===== src/rtl/txfifo_pkg.sv =====
// Shared constants for the TX packet FIFO: default geometry, EOP tag position, mode encoding.
// No logic, no latency, no backpressure.
package txfifo_pkg;

    localparam int TXF_WIDTH = 64;
    localparam int TXF_DEPTH = 16;
    localparam int TXF_PTR   = 4;

    localparam int MODE_CT = 0;
    localparam int MODE_SF = 1;

    // The EOP tag rides directly above the data word in each storage entry.
    function automatic int eop_idx(input int width);
        return width;
    endfunction

endpackage


===== src/rtl/txfifo_ram.sv =====
// Simple dual-port RAM with one write port and one registered, resettable read port.
// Read latency 1 clk; no backpressure.
module txfifo_ram
    import txfifo_pkg::*;
#(
    parameter int W     = TXF_WIDTH + 1,
    parameter int DEPTH = TXF_DEPTH,
    parameter int AW    = TXF_PTR
) (
    input  logic          clk,
    input  logic          rst,
    input  logic          we,
    input  logic [AW-1:0] waddr,
    input  logic [W-1:0]  wdat,
    input  logic          re,
    input  logic [AW-1:0] raddr,
    output logic [W-1:0]  rdat
);

    logic [W-1:0] r_mem [DEPTH];
    logic [W-1:0] r_rdat;

    always_ff @(posedge clk) begin
        if (we) begin
            r_mem[waddr] <= wdat;
        end
    end

    always_ff @(posedge clk) begin
        if (rst) begin
            r_rdat <= '0;
        end else if (re) begin
            r_rdat <= r_mem[raddr];
        end
    end

    assign rdat = r_rdat;

endmodule


===== src/rtl/txfifo_pkt_sync.sv =====
// Single-clock TX packet FIFO with EOP sideband, store-and-forward commit, abort and sticky errors.
// Read data 1 clk after an accepted rdreq; writers back off on wrfull/wralmfull.
module txfifo_pkt_sync
    import txfifo_pkg::*;
#(
    parameter int WIDTH     = TXF_WIDTH,
    parameter int DEPTH     = TXF_DEPTH,
    parameter int PTR       = TXF_PTR,
    parameter int SF_MODE   = MODE_SF,
    parameter int AF_THRESH = 12
) (
    input  logic             clk,
    input  logic             aclr,
    input  logic             wrreq,
    input  logic [WIDTH-1:0] data,
    input  logic             wreop,
    input  logic             wrabort,
    output logic             wrfull,
    output logic             wralmfull,
    output logic [PTR:0]     wrusedw,
    input  logic             rdreq,
    output logic [WIDTH-1:0] q,
    output logic             rdeop,
    output logic             rdvalid,
    output logic             rdempty,
    output logic [PTR:0]     pktcnt,
    output logic             err_ovf,
    output logic             err_udf,
    output logic             err_drop
);

    localparam int         EOP = eop_idx(WIDTH);
    localparam logic [PTR:0] ONE = (PTR+1)'(1);
    localparam bit         SF  = (SF_MODE != MODE_CT);

    logic [PTR:0]     r_wptr, r_cptr, r_rptr, r_pktcnt;
    logic [DEPTH-1:0] r_eop_tag;
    logic             r_rdvalid, r_err_ovf, r_err_udf, r_err_drop;

    logic [PTR:0]   w_used;
    logic           w_full, w_empty, w_abort, w_wr_blk, w_drop, w_ovf;
    logic           w_wr_ok, w_rd_ok, w_pkt_inc, w_pkt_dec;
    logic [WIDTH:0] w_wdat, w_rdat;

    assign w_used   = r_wptr - r_rptr;
    assign w_full   = (w_used == (PTR+1)'(DEPTH));
    assign w_empty  = SF ? (r_cptr == r_rptr) : (r_wptr == r_rptr);
    assign w_abort  = SF && wrabort;
    assign w_wr_blk = wrreq && !w_abort && w_full;
    // A full FIFO with nothing committed can never drain: the packet is too big, so drop it.
    assign w_drop   = w_wr_blk && SF && (r_cptr == r_rptr);
    assign w_ovf    = w_wr_blk && !w_drop;
    assign w_wr_ok  = wrreq && !w_abort && !w_full;
    assign w_rd_ok  = rdreq && !w_empty;
    assign w_pkt_inc = w_wr_ok && wreop;
    // EOP tags are mirrored in flops so pktcnt can decrement on the read-accept edge.
    assign w_pkt_dec = w_rd_ok && r_eop_tag[r_rptr[PTR-1:0]];
    assign w_wdat    = {wreop, data};

    always_ff @(posedge clk) begin
        if (aclr) begin
            r_wptr     <= '0;
            r_cptr     <= '0;
            r_rptr     <= '0;
            r_pktcnt   <= '0;
            r_eop_tag  <= '0;
            r_rdvalid  <= 1'b0;
            r_err_ovf  <= 1'b0;
            r_err_udf  <= 1'b0;
            r_err_drop <= 1'b0;
        end else begin
            if (w_abort || w_drop) begin
                r_wptr <= r_cptr;
            end else if (w_wr_ok) begin
                r_wptr <= r_wptr + ONE;
            end
            if (w_wr_ok && (wreop || !SF)) begin
                r_cptr <= r_wptr + ONE;
            end
            if (w_wr_ok) begin
                r_eop_tag[r_wptr[PTR-1:0]] <= wreop;
            end
            if (w_rd_ok) begin
                r_rptr <= r_rptr + ONE;
            end
            case ({w_pkt_inc, w_pkt_dec})
                2'b10:   r_pktcnt <= r_pktcnt + ONE;
                2'b01:   r_pktcnt <= r_pktcnt - ONE;
                default: r_pktcnt <= r_pktcnt;
            endcase
            r_rdvalid <= w_rd_ok;
            if (w_ovf)             r_err_ovf  <= 1'b1;
            if (rdreq && w_empty)  r_err_udf  <= 1'b1;
            if (w_drop)            r_err_drop <= 1'b1;
        end
    end

    txfifo_ram #(
        .W     (WIDTH + 1),
        .DEPTH (DEPTH),
        .AW    (PTR)
    ) u_ram (
        .clk   (clk),
        .rst   (aclr),
        .we    (w_wr_ok),
        .waddr (r_wptr[PTR-1:0]),
        .wdat  (w_wdat),
        .re    (w_rd_ok),
        .raddr (r_rptr[PTR-1:0]),
        .rdat  (w_rdat)
    );

    assign q         = w_rdat[WIDTH-1:0];
    assign rdeop     = w_rdat[EOP];
    assign rdvalid   = r_rdvalid;
    assign rdempty   = w_empty;
    assign wrfull    = w_full;
    assign wralmfull = (w_used >= (PTR+1)'(AF_THRESH));
    assign wrusedw   = w_used;
    assign pktcnt    = r_pktcnt;
    assign err_ovf   = r_err_ovf;
    assign err_udf   = r_err_udf;
    assign err_drop  = r_err_drop;

endmodule


===== config.mk =====
export PLATFORM = asap7
export DESIGN_NAME = txfifo_pkt_sync
export DESIGN_NICKNAME = d
export VERILOG_FILES = /design/src/rtl/txfifo_pkg.sv /design/src/rtl/txfifo_ram.sv /design/src/rtl/txfifo_pkt_sync.sv
export SDC_FILE = /design/constraint.sdc
export NUM_CORES = 1
export LEC_CHECK = 0
export BUFFER_PORTS_ARGS = -buffer_cell BUFx2_ASAP7_75t_R
export CAP_MARGIN = 20
export CORE_UTILIZATION = 49
export CORNER = BC
export DETAILED_ROUTE_END_ITERATION = 16
export PLACE_DENSITY = 0.67
export SKIP_LAST_GASP = 1
export SYNTH_ARGS = -nofsm -noshare
export SYNTH_HDL_FRONTEND = slang
export SYNTH_SLANG_ARGS = --single-unit
export TNS_END_PERCENT = 30

===== constraint.sdc =====
# times in ps, capacitances in fF
create_clock -name clk -period 525 [get_ports clk]
set_input_delay 105 -clock clk [delete_from_list [all_inputs] [get_ports clk]]
set_output_delay 105 -clock clk [all_outputs]
set_load 5 [all_outputs]

=== After elaboration in Yosys (flattened, before gate mapping) ===
Memories as Yosys holds them, arrays and structs flattened. A register that Yosys moved wholly into a read port is not among the register bits.
Cells that the tools add are included.

* RAM bits: 1,040
* Register bits: 40
* Bits of input ports: 70
* Output and inout bits: 82
* Logic and storage cells: 50
* Memories kept: 1

* Mux-type cells: 10
* Add/sub/neg operators: 5
* $lt $le $gt $ge: 4
* Equal/unequal tests: 4
* Reductions and logical operators: 17

{| class="wikitable"
|+ Memory list
! name !! words !! bits a word !! read ports !! clocked after Yosys merged registers in !! write ports !! RTL line !! text
|-
| u_ram.r_mem || 16 || 65 || 1 || 1 || 1 || txfifo_ram.sv:20 || <nowiki>logic [W-1:0] r_mem [DEPTH];</nowiki>
|}

{| class="wikitable"
|+ Operator list
! cell !! count
|-
| 16-bit bitwise mux || 1
|-
| 5-bit by 1-bit adder with 5-bit output (second input constant) || 3
|-
| 1-bit logical AND || 10
|-
| 4-bit by 5-bit < comparator with 1-bit output (second input constant) || 2
|-
| 5-bit two-way mux || 2
|-
| 5-bit case mux with 2 select lines || 1
|-
| 5-bit == test || 1
|-
| 5-bit == test (second input constant) || 1
|-
| 5-bit by 4-bit >= comparator with 1-bit output (second input constant) || 1
|-
| 5-bit by 1-bit subtractor with 5-bit output (second input constant) || 1
|-
| 5-bit subtractor || 1
|-
| 1-bit binary-select mux with 4-bit select || 1
|-
| 1-bit demux with 4-bit select || 1
|-
| 4-bit by 1-bit >= comparator with 1-bit output (second input constant) || 1
|-
| 1-bit logical NOT || 4
|-
| 1-bit two-way mux || 4
|-
| 2-bit nonzero test || 2
|-
| 2-bit by 1-bit == test with 1-bit output (second input constant) || 1
|-
| 2-bit == test (second input constant) || 1
|-
| 1-bit logical OR || 1
|}

=== Longest topological paths before layout ===
Gate-level depths: netlist of run 1.

* Depth in word-level cells: 7
* Depth in mapped cells: 20
* Mapped depth without buffers: 16

=== Cells and area by module ===
From an unflattened synthesis of run 1, not the netlist that was laid out.

* Cells, all modules: 5,855
* Area total of the unflattened synthesis: 743.726 µm²

{| class="wikitable"
|+ Modules (own cells, without submodules)
! module !! area each (µm²) !! sequential area each (µm²) !! cells an instance !! instances
|-
| txfifo_ram || 703.689 || 322.218 || 5,529 || 1
|-
| txfifo_pkt_sync || 40.037 || 11.664 || 326 || 1
|}

=== Least setup slack after synthesis of run 1 ===
No wires, ideal clock.

* Kind: reg2reg
* Start point: reg r_rptr[1]
* End point: reg r_pktcnt[3] (netlist: pktcnt[3])
* Data arrival time: 458.0 ps
* Path buffers: 5
* Setup time: 14.1 ps
* Period minus slack after synthesis: 472.0 ps
* Path slack: 53.0 ps
* Required time: 510.9 ps
* Cell stages (with the launch flop): 19
* Path through: DFFHQNx1 > INVx1 > BUFx2 > BUFx2 > BUFx2 > FAx1 > XNOR2x2 > XNOR2x2 > OR5x2 > INVx2 > BUFx6f > OA21x2 > BUFx4f > FAx1 > INVx1 > FAx1 > OA211x2 > OR3x1 > AOI21x1

* Cells in the longest elaborated chain, start to end: 7
* Elaborated cells between the ends (all ways): 15
* Those cells by class: 1 x add/sub; 4 x eq/ne; 3 x mux; 7 x reduce/logical

{| class="wikitable"
|+ Ends and longest elaborated chain
! element !! RTL line !! text
|-
| from (decl) || txfifo_pkt_sync.sv:36 || <nowiki>logic [PTR:0] r_wptr, r_cptr, r_rptr, r_pktcnt;</nowiki>
|-
| from (signal assigned) || txfifo_pkt_sync.sv:84 || <nowiki>r_rptr <= r_rptr + ONE;</nowiki>
|-
| 5-bit subtractor (*) || txfifo_pkt_sync.sv:45 || <nowiki>assign w_used = r_wptr - r_rptr;</nowiki>
|-
| net wrusedw[2] || txfifo_pkt_sync.sv:20 || <nowiki>output logic [PTR:0] wrusedw,</nowiki>
|-
| 5-bit == test (*) || txfifo_pkt_sync.sv:46 || <nowiki>assign w_full = (w_used == (PTR+1)'(DEPTH));</nowiki>
|-
| 1-bit logical NOT (*) || txfifo_pkt_sync.sv:53 || <nowiki>assign w_wr_ok = wrreq && !w_abort && !w_full;</nowiki>
|-
| 1-bit logical AND (*) || txfifo_pkt_sync.sv:53 ||
|-
| 1-bit logical AND (*) || txfifo_pkt_sync.sv:55 || <nowiki>assign w_pkt_inc = w_wr_ok && wreop;</nowiki>
|-
| 2-bit by 1-bit == test with 1-bit output / 2-bit == test (equally long branches) || txfifo_pkt_sync.sv:86 || <nowiki>case ({w_pkt_inc, w_pkt_dec})</nowiki>
|-
| 5-bit case mux with 2 select lines / 2-bit nonzero test (equally long branches) || n/a ||
|-
| to (signal assigned) || txfifo_pkt_sync.sv:87 || <nowiki>2'b10: r_pktcnt <= r_pktcnt + ONE;</nowiki>
|-
| to (signal assigned) || txfifo_pkt_sync.sv:88 || <nowiki>2'b01: r_pktcnt <= r_pktcnt - ONE;</nowiki>
|-
| to (signal assigned) || txfifo_pkt_sync.sv:89 || <nowiki>default: r_pktcnt <= r_pktcnt;</nowiki>
|-
| to (decl) || txfifo_pkt_sync.sv:36 ||
|}

The timed path passes the listed nets; every way through them passes the cells marked *. The select of a mux whose other input is x is not followed.
A chain may end at the register's enable or synchronous reset.

=== Worst setup path after layout of run 1 ===
* Start point: reg r_rptr[0]
* End point: reg u_ram.r_rdat[28] (netlist: u_ram.rdat[28]) (read register of u_ram.r_mem)

* Cells in the longest elaborated chain, start to end: 3

{| class="wikitable"
|+ Ends and longest elaborated chain
! element !! RTL line !! text
|-
| 5-bit == test || txfifo_pkt_sync.sv:47 || <nowiki>assign w_empty = SF ? (r_cptr == r_rptr) : (r_wptr == r_rptr);</nowiki>
|-
| 1-bit logical NOT || txfifo_pkt_sync.sv:54 || <nowiki>assign w_rd_ok = rdreq && !w_empty;</nowiki>
|-
| 1-bit logical AND || txfifo_pkt_sync.sv:54 ||
|-
| to (decl) || txfifo_ram.sv:21 || <nowiki>logic [W-1:0] r_rdat;</nowiki>
|}

Several ways; a longest one is shown, not always the timed one.

==> results of run 1 <==
==> cell type report <==
type,instances,area share [%]
Clock buffer,92,3.09
Clock inverter,12,0.114
Inverter,550,3.05
Multi-Input combinational cell,3896,47.4
Sequential cell,1145,42.1
Tap cell,371,1.36
Timing Repair Buffer,252,2.90
==> power by group <==
part	internal, mW	switching (mW)
clock	1.32	1.18
sequential	4.06	0.344
combinational	1.28	1.05
==> cells in the mapped netlist, types with 8 or more instances <==
library cell / number / share of area (%)
AND2x2: 221 / 2.5
AND3x1: 137 / 1.5
AO211x2: 9 / 0.27
AO21x1: 458 / 5.1
AO21x2: 60 / 0.78
AOI211x1: 17 / 0.38
AOI21x1: 18 / 0.27
BUFx12f: 44 / 1.5
BUFx2: 338 / 3.1
BUFx3: 130 / 1.4
BUFx4f: 8 / 0.12
BUFx6f: 38 / 0.70
DFFHQNx1: 1145 / 42
INVx1: 546 / 3.0
NAND2x1: 1107 / 12
NOR2x1: 272 / 3.0
OA211x2: 527 / 7.8
OA21x2: 581 / 7.5
OAI21x1: 74 / 1.1
OR2x2: 72 / 0.80
OR3x1: 290 / 3.2
XNOR2x2: 13 / 0.26
==> state kept, by name, summed over array words and instances (netlist names) <==
signal / count
err_drop: 1
u_ram.rdat: 65
err_udf: 1
r_cptr: 5
u_ram.r_mem: 1040
r_rptr: 5
rdvalid: 1
r_wptr: 5
r_eop_tag: 16
err_ovf: 1
pktcnt: 5
==> placed cells by master (no fill, tap or decap), drive strengths merged, types with 9 or more instances in the layout <==
cell type / synthesis / layout
AOI21: 18 / 18
NAND2: 1108 / 1108
OA211: 527 / 527
BUF: 558 / 344
OAI21: 74 / 74
AND3: 137 / 137
INV: 550 / 562
XNOR2: 13 / 13
OR3: 290 / 290
AND2: 222 / 222
OA21: 581 / 581
OR2: 72 / 72
AO21: 518 / 518
AOI211: 17 / 17
AO211: 9 / 9
DFFHQN: 1145 / 1145
NOR2: 272 / 272
NOR3: 11 / 11
==> per-layer routing <==
metal	wire length (um)	vias to the layer above	global-route usage, %
M4	1480	208	1.95
M7	0	-	0
M5	267	6	1.35
M3	7910	2500	22.2
M1	-	19700	-
M6	16	0	0
M2	7050	28900	28.2
==> final timing paths <==
kind                                    to  slack (ps)  cells after the start
max            u_ram.rdat[28]$_SDFFE_PP0P_         -24                      8
min          u_ram.r_mem[15][64]$_DFFE_PP_          36                      1
max reg2reg    u_ram.rdat[28]$_SDFFE_PP0P_         -24                      8
min reg2reg  u_ram.r_mem[15][64]$_DFFE_PP_          36                      1
==> kinds of logic after synthesis <==
group                    share of synthesized area (%)
AND/OR/NAND/NOR                                   23.8
AO/OA/AOI/OAI                                     23.4
flip-flops                                        42.4
buffers and inverters                             9.93
XOR/XNOR                                         0.346
adder cells (fa/ha/maj)                         0.0944
==> critical path, stage by stage (launching register included) <==
cell and delay (ps):
DFFHQNx3 55, BUFx6f 26, BUFx6f 47, BUFx3 95, OA211x2 40, OR3x1 21
OA211x2 26, OR3x1 23, AND3x1 13
==> through the flow <==
step	worst slack, ps	hold WS [ps]
2_1_floorplan	53.0	34.6
3_3_place_gp	81.3	35.7
3_5_place_dp	78.2	35.8
4_1_cts	31.1	36.4
5_1_grt	22.4	37.0
6_report	-24.3	36.1
==> flow_metrics.tcl, run 1 <==
set metrics [dict create \
    hp-class "register to register" \
    timing.final.crit_share_pct 105 \
    critPathMaxFanout 135 \
    synth_area_um2 787 \
    syn_nets 6222 \
    ctsRootBufferMaster "BUFx8" \
    first_pass_iters 6 \
    ant_nets 0 \
    status "finished with violations" \
    total_power_mw 9.24 \
    fin_util_pct 49.6 \
    failed_checks "slew limit, setup timing" \
    critPathLaunch "r_rptr[0]$_SDFFE_PP0P_" \
    syn2layout_area_growth_pct 0.737 \
    ys_seq_area_share_pct 42.4 \
    drt-initial-drc-count 1069 \
    seq_area_um2 334 \
    worst_setup_path_start_kind "register" \
    slew_viol_final 200 \
    avgSynthCellArea_um2 0.128 \
    place_hpwl_mm 9.39 \
    boundaryPins 152 \
    drc 0 \
    gp_congestion 0.551 \
    hold_buffers 0 \
    ys.warnings.count 1 \
    grt_pass1_wl_mm 25.0 \
    p_leak_nw 538 \
    die_y_um 42.1 \
    die_w_um 42.1 \
    cts_sinks 1145 \
    overflow 0 \
    grt_pass1_vias 44600 \
    worst_setup_path_end_kind "register" \
    fin_crit_ps 549 \
    rows 148 \
    htree_num_levels 2 \
    io_buffers 151 \
    relSlewSlack_pct -63.5 \
    fin_ws_ps -24.3 \
    arrival_ps 627 \
    peakVddDrop_mv 3.90 \
    drt_wl_total_mm 16.7 \
    power_density_nw_per_um2 11600 \
    hold_viol 0 \
    max_freq_mhz 1820 \
    hp-start "u_ram.r_mem[15][64]$_DFFE_PP_" \
    clk_latency_ps 88 \
    fin_tns_setup_ps -172 \
    initial_utilization_pct 49.2 \
    core_um2 1600 \
    n_antenna_cell 0 \
    path_clk_slew_ps 14 \
    grt_max_degree 152 \
    routedWlPerCell_um 2.65 \
    cts_max_path_buffers 3 \
    cts-resized-gates 0 \
    cts_buffers 58 \
    place_area_um2 768 \
    vias 51300 \
    cts_setup_buffers 0 \
    yosysUniqueCellTypes 44 \
    async_flop_share_pct 0 \
    rsz0062_at_grt "false" \
    dp.cells 6214 \
    cp.required_ps 603 \
    worstMarginPinSlew_ps 523 \
    ys_ff_latch 1145 \
    multi_input_area_um2 376 \
    setup_violations 9 \
    fin_area_um2 793 \
    timing.rr.start "r_rptr[0]$_SDFFE_PP0P_" \
    die_area_um2 1770 \
    fill_cells 8101 \
    layout.cells.non_filler 6318 \
    synth-main-ff-cell "DFFHQNx1" \
    maxCapViolations 0 \
    nNetsFinal 5976 \
    syn_inst 6149 \
    path_class "register to register" \
    cts_tree "done" \
    clock_skew_ps 10.4 \
    layout-drive-gt1-share_pct 31.7 \
    via_per_inst 8.12 \
    grt_util_all_layers_pct 11.0 \
]
(Power assumes the default switching activity.)
==> run 2: changes to the inputs <==
--- a/config.mk
+++ b/config.mk
@@ -7,6 +7,7 @@
 export LEC_CHECK = 0
 export BUFFER_PORTS_ARGS = -buffer_cell BUFx2_ASAP7_75t_R
 export CAP_MARGIN = 20
+export CORE_ASPECT_RATIO = 0.7
 export CORE_UTILIZATION = 49
 export CORNER = BC
 export DETAILED_ROUTE_END_ITERATION = 16
==> run 2 against run 1 <==
The run now ends clean. Clock skew up 1.4 ps. First-iteration DRC count up 16%. Setup slack better by 36 ps. Critical endpoint is now wrfull. Largest cell class unchanged. Highest routed layer is now M5.
==> flow_metrics.tcl, run 2 (synthesis results as in run 1) <==
set metrics [dict create \
    worst_setup_path_end_kind "output pin" \
    ant_nets 0 \
    via_per_inst 8.24 \
    grt_max_degree 153 \
    relSlewSlack_pct 10.7 \
    setup_violations 0 \
    first_pass_iters 4 \
    slew_viol_final 0 \
    vias 51600 \
    final_cell_mix "DFFHQNx1 (1141), NAND2x1 (1107), OA21x2 (581), INVx1 (542), OA211x2 (527)" \
    gp_congestion 0.553 \
    rrSetupSlack_ps 35 \
    cts_buffers 55 \
    mostFrequentLayoutCell "DFFHQNx1" \
    worstRegToRegCells 11 \
    hold_buffers 0 \
    cts_tree "done" \
    multi_input_area_um2 376 \
    top_register "u_ram.r_mem" \
    n_antenna_cell 0 \
    drt_wl_total_mm 17.0 \
    arrival_ps 408 \
    die_area_um2 1770 \
    htree_num_levels 2 \
    seq_area_um2 334 \
    fin_tns_setup_ps 0 \
    drt-initial-drc-count 1238 \
    syn2layout_area_growth_pct 1.30 \
    clock_skew_ps 11.8 \
    die_w_um 49.9 \
    cts_max_path_buffers 3 \
    cp.required_ps 420 \
    critPathMaxFanout 37 \
    layout-drive-gt1-share_pct 31.7 \
    p_leak_nw 544 \
    cts_sinks 1145 \
    routedWlPerCell_um 2.72 \
    worst_setup_path_start_kind "register" \
    place_hpwl_mm 9.89 \
    die_y_um 35.5 \
    power_density_nw_per_um2 12100 \
    path_clk_slew_ps 18 \
    rows 123 \
    peakVddDrop_mv 6.36 \
    hp-class "register to register" \
    grt_pass1_wl_mm 25.4 \
    grt_util_all_layers_pct 11.1 \
    nNetsFinal 5980 \
    path_class "register to output pin" \
    hold-path-cell-count 1 \
    hold_viol 0 \
    total_power_mw 9.62 \
    worstMarginPinSlew_ps 286 \
    cts_setup_buffers 0 \
    cts-resized-gates 0 \
    clk_latency_ps 81 \
    drc 0 \
    fill_cells 7854 \
    overflow 0 \
    timing.final.crit_share_pct 97.8 \
    maxCapViolations 0 \
    max_freq_mhz 1950 \
    initial_utilization_pct 49.6 \
    status "complete, no violations" \
    io_buffers 151 \
    ctsRootBufferMaster "BUFx16f" \
    grt_pass1_vias 44200 \
    largest_reg_flops 1040 \
    boundaryPins 152 \
    core_um2 1590 \
    rsz0062_at_grt "false" \
    fin_crit_ps 513 \
]
==> run 2: metrics by stage <==
stage	worst slack (ps)	util, %	instances	hold slack (ps)	area [um2]
2_1_floorplan	53.0	-	6149	34.6	787
3_3_place_gp	52.8	48.2	6158	35.8	766
3_5_place_dp	51.6	48.2	6158	36.6	766
4_1_cts	6.59	50.2	6259	37.0	798
5_1_grt	3.07	50.2	6259	37.9	798
6_report	11.5	50.2	6259	36.9	798
==> run 2: final cells by class <==
| cell class | instances | share of cell area [%] |
|---|---|---|
| Sequential cell | 1145 | 41.9 |
| Timing Repair Buffer | 259 | 2.90 |
| Tap cell | 308 | 1.13 |
| Clock buffer | 88 | 3.73 |
| Multi-Input combinational cell | 3896 | 47.1 |
| Clock inverter | 13 | 0.218 |
| Inverter | 550 | 3.04 |
==> run 2: final timing paths <==
path                                start                             to
max                r_rptr[2]$_SDFFE_PP0P_                         wrfull
min          u_ram.r_mem[5][64]$_DFFE_PP_   u_ram.r_mem[5][64]$_DFFE_PP_
max reg2reg        r_rptr[2]$_SDFFE_PP0P_  u_ram.r_mem[15][15]$_DFFE_PP_
min reg2reg  u_ram.r_mem[5][64]$_DFFE_PP_   u_ram.r_mem[5][64]$_DFFE_PP_
==> run 2: per-layer routing <==
| metal | global-route usage, % | wire [um] |
|---|---|---|
| M2 | 29.5 | 7420 |
| M3 | 21.8 | 7890 |
| M4 | 1.54 | 1410 |
| M5 | 1.45 | 311 |
| M6 | 0 | 0 |
| M7 | 0 | 0 |
==> run 2: critical path, cell delays in order, from the launching register on <==
cell and delay, ps:
DFFHQNx3 79, INVx4 46, AO211x2 37, AO32x2 23, NAND2x2 8, OR5x2 41
INVx2 45, BUFx2 35
==> run 2: report_power, final <==
part | switching, mW | internal (mW)
Combinational | 1.06 | 1.26
Clock | 1.19 | 1.70
Sequential | 0.344 | 4.06
==> run 3: changes to the inputs <==
--- a/config.mk
+++ b/config.mk
@@ -5,13 +5,15 @@
 export SDC_FILE = /design/constraint.sdc
 export NUM_CORES = 1
 export LEC_CHECK = 0
-export BUFFER_PORTS_ARGS = -buffer_cell BUFx2_ASAP7_75t_R
+export BUFFER_PORTS_ARGS = -buffer_cell BUFx4_ASAP7_75t_R
 export CAP_MARGIN = 20
 export CORE_ASPECT_RATIO = 0.7
 export CORE_UTILIZATION = 49
 export CORNER = BC
 export DETAILED_ROUTE_END_ITERATION = 16
+export HOLD_SLACK_MARGIN = 6.0
 export PLACE_DENSITY = 0.67
+export REMOVE_ABC_BUFFERS = 1
 export SKIP_LAST_GASP = 1
 export SYNTH_ARGS = -nofsm -noshare
 export SYNTH_HDL_FRONTEND = slang
==> run 3 against run 2 <==
Worst hold slack worse by 0.70 ps. Sequential cell count unchanged. Power up 0.34%. Clock power about the same. Wire length unchanged. Critical path depth up 6. Critical path type is now register to register. Largest cell class unchanged. Largest power group unchanged.
==> flow_metrics.tcl, run 3 (synthesis results as in run 1) <==
set metrics [dict create \
    critPathMaxFanout 48 \
    grt_util_all_layers_pct 11.1 \
    place_hpwl_mm 9.78 \
    hold_viol 0 \
    cts_setup_buffers 0 \
    worstMarginPinSlew_ps 283 \
    drt-m2-wl_mm 7.56 \
    drc 0 \
    cts_max_path_buffers 3 \
    hold_buffers 0 \
    ctsRootBufferMaster "BUFx16f" \
    htree_num_levels 2 \
    switching_power_mw 2.56 \
    place_area_um2 772 \
    fin_crit_ps 508 \
    cp.buffers_inverters 3 \
    cp.required_ps 588 \
    core_um2 1590 \
    timing.final.crit_share_pct 96.7 \
    grt_pass1_vias 44600 \
    via_per_inst 8.24 \
    drt_wl_total_mm 17.0 \
    fin_util_pct 50.6 \
    routedWlPerCell_um 2.72 \
    io_buffers 151 \
    rrSetupSlack_ps 17 \
    path_clk_slew_ps 15 \
    die_area_um2 1770 \
    worst_setup_path_start_kind "register" \
    critPathLaunch "r_rptr[2]$_SDFFE_PP0P_" \
    wl_m3_mm 7.65 \
    top_register "u_ram.r_mem" \
    mostFrequentLayoutCell "DFFHQNx1" \
    max_stage_delay_ps 85 \
    overflow 0 \
    path_cells "INVx4 > BUFx3 > AO211x2 > AO33x2 > NOR3x1 > OA21x2 > FAx1 > INVx1 > FAx1 > OR3x1 > NOR3x1 > OR3x1 > AOI21x1" \
    first_pass_iters 4 \
    worst_setup_path_end_kind "register" \
    p_int_mw 7.09 \
    pre_cts_ws_ps 29.4 \
    hp-class "register to register" \
    die_w_um 49.9 \
    wl_m4_mm 1.50 \
    relSlewSlack_pct 11.6 \
    slowest_stage "DFFHQNx3" \
    total_power_mw 9.65 \
    clk_latency_ps 80 \
    drt-initial-drc-count 1103 \
    switching_share_pct 26.5 \
    rows 123 \
    fin_tns_setup_ps 0 \
    max_freq_mhz 1970 \
    p_leak_nw 552 \
    grt_pass1_wl_mm 25.5 \
    clock_power_share_pct 30.1 \
    largest_reg_flops 1040 \
    cts-resized-gates 0 \
    path_class "register to register" \
    critPathTopFamily "compound AO/OA/AOI/OAI gates" \
    hp-start "u_ram.r_mem[10][64]$_DFFE_PP_" \
    grt_max_degree 139 \
    maxCapViolations 0 \
    slew_viol_final 0 \
    boundaryPins 152 \
    cts_sinks 1145 \
    setup_violations 0 \
    syn2layout_area_growth_pct 2.09 \
    p_comb_share_pct 24.2 \
    timing.rr.start "r_rptr[2]$_SDFFE_PP0P_" \
    ant_nets 0 \
    power_frac_seq_pct 45.7 \
    layout-drive-gt1-share_pct 31.9 \
    die_y_um 35.5 \
    fin_ws_ps 17.2 \
    clock_skew_ps 9.91 \
    final_cell_mix "DFFHQNx1 (1141), NAND2x1 (1107), OA21x2 (581), INVx1 (542), OA211x2 (527)" \
    status "complete, no violations" \
    n_antenna_cell 0 \
    nNetsFinal 5997 \
    gp_congestion 0.546 \
    cts_buffers 54 \
    vias 51700 \
    initial_utilization_pct 49.6 \
    fin_area_um2 804 \
    cts_tree "done" \
    arrival_ps 571 \
    peakVddDrop_mv 5.06 \
    power_density_nw_per_um2 12000 \
    rsz0062_at_grt "false" \
]
## run 3: metrics by stage
| step | hold slack (ps) | std cells |
|---|---|---|
| 2_1_floorplan | 34.6 | 5591 |
| 3_3_place_gp | 35.9 | 6176 |
| 3_5_place_dp | 35.8 | 6176 |
| 4_1_cts | 36.2 | 6274 |
| 5_1_grt | 37.7 | 6274 |
| 6_report | 36.2 | 6274 |
## run 3: area by class of cell
| class | count | area [um2] |
|---|---|---|
| inverter | 550 | 24.2 |
| clock inverter | 6 | 0.714 |
| sequential | 1145 | 334 |
| multi-input combinational | 3896 | 376 |
| tap | 308 | 8.98 |
| timing repair buffer | 277 | 29.4 |
| clock buffer | 92 | 30.8 |
| fill | 7959 | 785 |
## run 3: power groups by stage
stage / registers (mW) / clock network [mW] / logic (mW)
floorplan: 4.49 / 0 / 2.15
global placement: 4.53 / 0 / 2.30
detailed placement: 4.53 / 0 / 2.32
CTS: 4.42 / 2.92 / 2.33
global route: 4.43 / 3.01 / 2.44
finish: 4.41 / 2.91 / 2.34
## run 3: final timing paths
kind / to / cells past startpoint
setup / recovery: pktcnt[3]$_SDFFE_PP0P_ / 13
hold / removal: u_ram.r_mem[10][64]$_DFFE_PP_ / 1
setup reg to reg: pktcnt[3]$_SDFFE_PP0P_ / 13
hold reg to reg: u_ram.r_mem[10][64]$_DFFE_PP_ / 1
## run 3: worst reg2reg max path, stage delays in order (launching register included)
cell and delay [ps]:
DFFHQNx3 85, INVx4 47, BUFx3 48, AO211x2 99
AO33x2 27, NOR3x1 23, OA21x2 32, FAx1 31
INVx1 17, FAx1 22, OR3x1 18, NOR3x1 16
OR3x1 26, AOI21x1 8
## run 3: per-layer routing
| metal | global-route usage [%] | share of wire [%] | vias to the layer above |
|---|---|---|---|
| M7 | 0 | 0 | - |
| M6 | 0 | 0 | 0 |
| M5 | 1.61 | 1.9 | 0 |
| M4 | 1.57 | 8.8 | 230 |
| M3 | 21.1 | 45 | 2695 |
| M2 | 30.2 | 44 | 29100 |
| M1 | - | - | 19700 |
